### config.mk
export PLATFORM = ihp-sg13g2
export DESIGN_NAME = vector_mem_responder
export DESIGN_NICKNAME = d
export VERILOG_FILES = /design/src/rtl/vector_mem_responder.sv
export SDC_FILE = /design/constraint.sdc
export NUM_CORES = 1
export LEC_CHECK = 0
export BUFFER_PORTS_ARGS = -buffer_cell sg13g2_buf_2
export CORE_UTILIZATION = 54
export CTS_CLUSTER_DIAMETER = 120
export CTS_CLUSTER_SIZE = 4
export DETAILED_ROUTE_END_ITERATION = 10
export PLACE_DENSITY = 0.81
export SKIP_CTS_REPAIR_TIMING = 1
export SLEW_MARGIN = 20
export SYNTH_ARGS = -nofsm -noshare
export SYNTH_HDL_FRONTEND = slang
export SYNTH_SLANG_ARGS = --single-unit
export TNS_END_PERCENT = 30
### constraint.sdc
create_clock -name clk -period 1.6 [get_ports clk]
set_input_delay 0.08 -clock clk [delete_from_list [all_inputs] [get_ports clk]]
set_output_delay 0.08 -clock clk [all_outputs]
set_load 0.01 [all_outputs]
### src/rtl/vector_mem_responder.sv
// Purpose : accepts one scalar or vector load/store from the core and serializes it into
//           word-wide element requests toward the data cache, gathering load data back.
// Latency : capture -> ISSUE next edge; each element costs >= 2 edges (handshake, response);
//           done shows 1+2N cycles after capture when downstream never stalls (N=0 -> 1 cycle).
// Backpressure: d_req_ready low holds ISSUE with all d_req_* fields stable; core requests
//           are ignored until the responder returns to IDLE.
// Ports   : core side  - mem_vis_enabled/memory_vis_signal/is_vector/data_type/vector_length,
//                        mem_data_addr, mem_write_*_data in; mem_read_*_data, mem_vis_status out.
//           cache side - d_req_valid/ready/write/addr/size/wdata out, d_resp_valid/rdata in.
module vector_mem_responder #(
   parameter int ADDR_WIDTH       = 17,
   parameter int LEN              = 32,
   parameter int VECTOR_SIZE      = 8,
   parameter int ENTRY_INDEX_SIZE = 3
) (
   input  logic                          clk,
   input  logic                          rst,
   input  logic                          mem_vis_enabled,
   input  logic [1:0]                    memory_vis_signal,
   input  logic                          is_vector,
   input  logic [2:0]                    data_type,
   input  logic [ENTRY_INDEX_SIZE:0]     vector_length,
   input  logic [ADDR_WIDTH-1:0]         mem_data_addr,
   input  logic [LEN-1:0]                mem_write_scalar_data,
   input  logic [LEN*VECTOR_SIZE-1:0]    mem_write_vector_data,
   output logic [LEN-1:0]                mem_read_scalar_data,
   output logic [LEN*VECTOR_SIZE-1:0]    mem_read_vector_data,
   output logic [1:0]                    mem_vis_status,
   output logic                          d_req_valid,
   input  logic                          d_req_ready,
   output logic                          d_req_write,
   output logic [ADDR_WIDTH-1:0]         d_req_addr,
   output logic [1:0]                    d_req_size,
   output logic [LEN-1:0]                d_req_wdata,
   input  logic                          d_resp_valid,
   input  logic [LEN-1:0]                d_resp_rdata
);

   typedef enum logic [1:0] {S_IDLE, S_ISSUE, S_WAIT, S_DONE} state_t;

   localparam logic [ENTRY_INDEX_SIZE:0] VEC_N = (ENTRY_INDEX_SIZE+1)'(VECTOR_SIZE);

   state_t                       state_q, state_d;
   logic [ADDR_WIDTH-1:0]        base_q, base_d;
   logic                         write_q, write_d;
   logic                         vec_q, vec_d;
   logic [1:0]                   size_q, size_d;
   logic [ENTRY_INDEX_SIZE:0]    n_q, n_d;
   logic [ENTRY_INDEX_SIZE:0]    idx_q, idx_d;
   // Scalar store data is parked in slot 0 so one mux serves both access kinds.
   logic [LEN*VECTOR_SIZE-1:0]   wvec_q, wvec_d;
   logic [LEN-1:0]               rd_scalar_q, rd_scalar_d;
   logic [LEN*VECTOR_SIZE-1:0]   rd_vec_q, rd_vec_d;

   logic                         capture;
   logic [ENTRY_INDEX_SIZE:0]    n_cap;
   logic [ENTRY_INDEX_SIZE:0]    idx_nxt;
   logic [ENTRY_INDEX_SIZE-1:0]  slot;
   logic [LEN-1:0]               rd_elem;
   logic [ADDR_WIDTH-1:0]        offs;

   assign capture = mem_vis_enabled && (memory_vis_signal == 2'b01 || memory_vis_signal == 2'b10);
   assign n_cap   = !is_vector ? (ENTRY_INDEX_SIZE+1)'(1)
                  : (vector_length > VEC_N) ? VEC_N : vector_length;
   assign idx_nxt = idx_q + 1'b1;
   assign slot    = idx_q[ENTRY_INDEX_SIZE-1:0];
   // Element stride is 1/2/4 bytes; the sum wraps naturally at ADDR_WIDTH bits.
   assign offs    = ADDR_WIDTH'(idx_q) << size_q;

   always_comb begin
      case (size_q)
         2'b00:   rd_elem = {{(LEN-8){1'b0}}, d_resp_rdata[7:0]};
         2'b01:   rd_elem = {{(LEN-16){1'b0}}, d_resp_rdata[15:0]};
         default: rd_elem = d_resp_rdata;
      endcase
   end

   always_comb begin
      state_d     = state_q;
      base_d      = base_q;
      write_d     = write_q;
      vec_d       = vec_q;
      size_d      = size_q;
      n_d         = n_q;
      idx_d       = idx_q;
      wvec_d      = wvec_q;
      rd_scalar_d = rd_scalar_q;
      rd_vec_d    = rd_vec_q;
      case (state_q)
         S_IDLE: begin
            if (capture) begin
               base_d      = mem_data_addr;
               write_d     = (memory_vis_signal == 2'b10);
               vec_d       = is_vector;
               size_d      = (data_type == 3'b000) ? 2'b00 :
                             (data_type == 3'b001) ? 2'b01 : 2'b10;
               n_d         = n_cap;
               idx_d       = '0;
               wvec_d      = is_vector ? mem_write_vector_data
                                       : {{(LEN*(VECTOR_SIZE-1)){1'b0}}, mem_write_scalar_data};
               rd_scalar_d = '0;
               rd_vec_d    = '0;
               state_d     = (n_cap == '0) ? S_DONE : S_ISSUE;
            end
         end
         S_ISSUE: begin
            if (d_req_ready) state_d = S_WAIT;
         end
         S_WAIT: begin
            if (d_resp_valid) begin
               if (!write_q) begin
                  if (vec_q) rd_vec_d[slot*LEN +: LEN] = rd_elem;
                  else       rd_scalar_d               = rd_elem;
               end
               idx_d   = idx_nxt;
               state_d = (idx_nxt < n_q) ? S_ISSUE : S_DONE;
            end
         end
         S_DONE:  state_d = S_IDLE;
         default: state_d = S_IDLE;
      endcase
   end

   always_ff @(posedge clk or negedge rst) begin
      if (!rst) begin
         state_q     <= S_IDLE;
         base_q      <= '0;
         write_q     <= 1'b0;
         vec_q       <= 1'b0;
         size_q      <= '0;
         n_q         <= '0;
         idx_q       <= '0;
         wvec_q      <= '0;
         rd_scalar_q <= '0;
         rd_vec_q    <= '0;
      end else begin
         state_q     <= state_d;
         base_q      <= base_d;
         write_q     <= write_d;
         vec_q       <= vec_d;
         size_q      <= size_d;
         n_q         <= n_d;
         idx_q       <= idx_d;
         wvec_q      <= wvec_d;
         rd_scalar_q <= rd_scalar_d;
         rd_vec_q    <= rd_vec_d;
      end
   end

   // Request fields are zeroed outside ISSUE so the cache port is quiet when idle.
   assign d_req_valid          = (state_q == S_ISSUE);
   assign d_req_write          = d_req_valid & write_q;
   assign d_req_addr           = d_req_valid ? base_q + offs : '0;
   assign d_req_size           = d_req_valid ? size_q : 2'b00;
   assign d_req_wdata          = (d_req_valid && write_q) ? wvec_q[slot*LEN +: LEN] : '0;
   assign mem_read_scalar_data = rd_scalar_q;
   assign mem_read_vector_data = rd_vec_q;
   assign mem_vis_status       = (state_q == S_IDLE) ? 2'b00 :
                                 (state_q == S_DONE) ? 2'b10 : 2'b01;

endmodule

# Word-level counts from Yosys, hierarchy flattened
# Index checks and enable logic that the tools add are counted.
[word_totals]
in_bits = 352
out_inout_bits = 343
elab_cells = 77
ff_bits = 575
[classes]
shift = 4
mux = 31
addsub = 3
n_bitwise = 1
reduce_logical = 13
magnitude_cmp = 2
n_eq_ne = 13
[op_table]
columns = ["cell", "count"]
rows = [
  ["2-to-1 mux 256 bit", 5],
  ["one-hot mux 256 bit (2 select lines)", 1],
  ["bitwise mux 256 bit", 1],
  ["variable shift 32 x 34 -> 256 bit, first input constant", 1],
  ["variable part select 256 x 9 -> 32 bit", 1],
  ["variable part select 32 x 34 -> 256 bit", 1],
  ["2-to-1 mux 32 bit", 5],
  ["one-hot mux 32 bit (2 select lines)", 2],
  ["negation 8 -> 34 bit", 1],
  ["2-to-1 mux 2 bit", 10],
  ["adder 17 bit", 1],
  ["2-to-1 mux 17 bit", 1],
  ["<< shifter 4 x 2 -> 17 bit", 1],
  ["2-to-1 mux 4 bit", 4],
  ["inequality test 2 bit, second input constant", 5],
  ["AND reduction 5 bit", 2],
  ["one-hot mux 2 bit (4 select lines)", 1],
  ["one-hot mux 4 bit (2 select lines)", 1],
  ["equality test 2 x 1 -> 1 bit, second input constant", 3],
  ["equality test 2 bit, second input constant", 3],
  ["AND reduction 3 bit", 2],
  ["adder 4 x 1 -> 4 bit, second input constant", 1],
  ["greater-than comparator 4 bit, second input constant", 1],
  ["logical NOT 2 bit", 2],
  ["10 further kinds", 11],
]

# Logic depth before layout (Yosys ltp)
[depth]
word_depth = 8
ltp_mapped = 12
ltp_nobuf = 7

# Worst setup path after synthesis
# OpenSTA, ideal clock, no wires.
[synth_path]
path_type = "reg-to-output"
from = "register size_q[0]"
to = "output d_req_addr[11]"
required_time_ns = 1.520
n_path_buf = 4
path_stages_with_launch = 12
slack_ns = 0.080
arrival_time_ns = 1.440
path_cell_list = "dfrbpq_1 > buf_16 > mux2_2 > mux2_1 > buf_4 > a21o_1 > a221oi_1 > or4_1 > buf_8 > buf_16 > o21ai_1 > a21oi_2"
[synth_between]
elab_chain_len = 3
[synth_rtl]
columns = ["item", "line_no", "source"]
rows = [
  ["start, declared", "47", "logic [1:0] size_q, size_d;"],
  ["start signal, assigned", "141", "size_q <= size_d;"],
  ["<< shifter 4 x 2 -> 17 bit", "68", "assign offs = ADDR_WIDTH'(idx_q) << size_q;"],
  ["adder 17 bit", "153", "assign d_req_addr = d_req_valid ? base_q + offs : '0;"],
  ["2-to-1 mux 17 bit", "153", ""],
  ["end, declared", "32", "output logic [ADDR_WIDTH-1:0] d_req_addr,"],
]
# Every way passes these cells.

# Worst setup path after layout
[layout_path]
from = "register size_q[0]"
to = "output d_req_addr[6]"
# Same word-level chain as after synthesis.

==> results.md <==
* Status: finished with violations
* Failing checks: max-fanout violations, negative setup slack
* GR Util Metal2 at 43.5%
* Slew Viols, Final at 0
* Final core occ at 82.4%
* Arr. time, crit path at 1.94 ns
* Layer with the highest usage: Metal2
* Post-Syn Area at 49100 µm²
* Internal Dissipation at 0.0497 W
* Min Tclk post-route at 2.02 ns
* Clock Skew at 0.0284 ns
* Setup crit start: size_q[0]$_DFFE_PN0P_
* Crit-path cells: buf_2, and2_2, o21ai_1, a21oi_2, buf_2, nor3_2, a221oi_1, o21ai_1, and3_1, buf_2
* DIE WIDTH at 336 µm
* Crit path launch type: flip-flop
* Starting DRC count in detailed routing at 4503
* Clock power share at 39.0%
* Antenna violations before repair at 1
* MaxCap Viol Count at 0
* Placed cell areas at 57900 µm²
* Crit path kind: reg -> out
* Pins over their fanout limit at 1
* TritonCTS Buffers at 193
* IO Count at 695
* Vias in the first global route at 26300
* Final Cell Area at 74000 µm²
* Syn-to-layout area delta at 50.9%
* Worst r2r src: size_q[1]$_DFFE_PN0P_
* IO buf count at 694
* RSZ-0062 raised after global routing: true
* Seq pwr share at 40.9%
* Nets at 4540
* Core Region at 89900 µm²
* Slowest CP cell: dfrbpq_2
* Path depth of the worst reg2reg path at 8
* Fmax at 496 MHz
* Final worst-path cycle share at 126%
* Synth Register Bits at 575
* Least-Margin Pin Slew at 0.339 ns
* Switching part of the total at 26.2%
* Fillers at 2347
* Clock root buffer: buf_16
* CTS tree: done
* Num Clock Sinks at 575
* GRT Resource Usage Total at 17.9%
* Remaining global-route overflow at 0
* Setup violations, final at 52
* Yosys top cell by area: dfrbpq_1
* Hold wc startpoint: mem_write_vector_data[31]
* H-Tree Depth at 5
* Leak at 1950 nW
* Clk pin slew, worst setup/hold paths at 0.02 ns
* Worst path max stage delay at 0.20 ns
* Sequential share of the synthesized area at 57.4%
* Wirelength, routed at 210000 µm
* Tapcell count at 0
* Initial core utilization at 54.6%
* Post-DRT Antenna Nets at 0
* Metal4 Usage GRT at 2.48%
* Final setup margin at -0.416 ns
* Max transition margin at 86.5%
* Post-synth net total at 3027
* Worst min path class: in -> reg
* Remaining DRCs at 0
* Clock Latency Late Sink at 0.42 ns
* Fraction of layout cells with a size suffix above 1 at 29.3%
* Worst Setup EP: d_req_addr[6]
* Post-synth top area share at 57.4%
* Critical Path Sink Type: output port
* Height of the die at 336 µm
* R2r endpoint: mem_read_vector_data[112]$_DFFE_PN0P_
* Yosys cell types at 36
* Maximum root-to-sink buffer count at 4
* Syn_area_per_cell at 18.3 µm²
* Post-DP HPWL at 112000 µm
* RePlAce Congestion at 0.651
* Fin. Hold Viols at 0
* Routed len/inst at 50.0 µm
* Drt pass-1 iters at 6
* Maximum VDD drop at 15.7 mV
* PwrDens at 909 nW/µm²
* Top cell by count, worst path: buf_2
* YS warnings at 1
* Top post-synthesis cells by area: dfrbpq_1 57%, nand2_1 9.4%, a21o_1 6.8%
* Comb pwr share at 20.2%
* CP Data Required Time at 1.52 ns
* Largest net degree at the start of global routing at 17
* Worst R2R Setup Slack at -0.05 ns
* Metal3 Use GR at 27.0%
* Prevailing post-synth register cell: dfrbpq_1
* Net switching power at 0.0177 W
* Cells after Synth at 2675
* Row Count at 79
* Routed vias at 33000
* Crit-path max FO at 6
* Die ar. at 113000 µm²
* First-pass GRT wire length at 228000 µm
* Post-DR vias/cell at 7.85
==> sequential cells by signal, summed over array words and instances, names as in the netlist <==
name	flops
mem_read_vector_data	256
wvec_q	256
mem_read_scalar_data	32
base_q	17
idx_q	4
n_q	4
size_q	2
state_q	2
vec_q	1
write_q	1
==> synth_stat cells (9+ instances only) <==
| master | n |
|---|---|
| nand2_1 | 638 |
| and2_1 | 17 |
| buf_2 | 56 |
| nor2_1 | 23 |
| inv_1 | 22 |
| mux4_1 | 65 |
| buf_4 | 13 |
| a21o_1 | 264 |
| mux2_1 | 22 |
| buf_1 | 207 |
| dfrbpq_1 | 575 |
| nor3_1 | 233 |
| xnor2_1 | 12 |
| a21oi_1 | 79 |
| nor2b_1 | 60 |
| o21ai_1 | 321 |
| or2_1 | 9 |
==> final cells by class <==
type                            count  area [µm²]  area share (%)
Clock inverter                      1        5.44         0.00735
Timing Repair Buffer             1599       17400            23.5
Multi-Input combinational cell   1796       18800            25.4
Clock buffer                      209        9480            12.8
Antenna cell                        1        5.44         0.00735
Sequential cell                   575       28200            38.1
Inverter                           23         131           0.176
==> per-layer routing <==
metal	up-vias	wire length [µm]
Metal1	12700	-
Metal2	15700	89700
Metal3	4195	77300
Metal4	362	40500
Metal5	-	2770
==> critical path, delay by kind of cell (launching register included) <==
family	cells	cell delay [ns]
buf+inv	3	0.29
compound gates	4	0.62
simple gates	3	0.41
flops	1	0.20
==> power by group through the flow <==
stage / combinational [W] / clock (W) / sequential (W)
2_1_floorplan: 0.00641 / 0 / 0.0263
3_3_place_gp: 0.0102 / 0 / 0.0268
3_5_place_dp: 0.0105 / 0 / 0.0270
4_1_cts: 0.0111 / 0.0255 / 0.0270
5_1_grt: 0.0141 / 0.0266 / 0.0276
6_report: 0.0136 / 0.0262 / 0.0275
==> kinds of logic (layout without fill, tap and decap cells) <==
kind of cell    Yosys count  after routing  share of synthesized area [%]
simple gates           1017           1017                           16.6
compound gates          676            676                           14.6
flops                   575            575                           57.4
buf+inv                 304           1832                           5.11
mux                      88             88                           5.90
xor+xnor                 15             15                          0.444
other cells               0              1                              0
==> worst min path at each step <==
| stage | slack, ns | endpoint | cells after the start |
|---|---|---|---|
| floorplan | 0.16 | state_q[0]$_DFFE_PN0P_ | 1 |
| global placement | 0.25 | wvec_q[73]$_DFFE_PN0P_ | 3 |
| detailed placement | 0.26 | wvec_q[174]$_DFFE_PN0P_ | 3 |
| CTS | -0.20 | wvec_q[174]$_DFFE_PN0P_ | 3 |
| global route | -0.02 | mem_read_vector_data[54]$_DFFE_PN0P_ | 4 |
| finish | 0.01 | wvec_q[31]$_DFFE_PN0P_ | 3 |
==> placed cells by master, fill, tap and decap left out, drive strengths merged <==
cell and count:
nand3 6, a21o 264, nor3 234, a21oi 86, antennanp 1, a221oi 2
inv 24, dfrbpq 575, o21ai 321, dlygate4sd3 327, a22oi 3, and3 3
mux4 65, nor4 2, nand2 639, nor2 23, xor2 3, nand3b 1
nor2b 61, nand4 4, nand2b 7, or2 9, or4 4, or3 7
and2 17, buf 1481, mux2 23, xnor2 12
==> stage by stage <==
step	hold WS, ns	worst slack, ns	std cells	setup TNS [ns]	power, W
after floorplan	0.163	0.0799	2675	0	0.0327
final	0.0110	-0.416	4204	-6.62	0.0673
after CTS	-0.203	-0.483	3854	-26.21	0.0635
after global routing	-0.0216	-0.600	4204	-17.08	0.0683
after global placement	0.253	-0.0230	3641	-0.130	0.0369
after detailed placement	0.258	-0.126	3644	-2.93	0.0375
(Power assumes the default switching activity.)
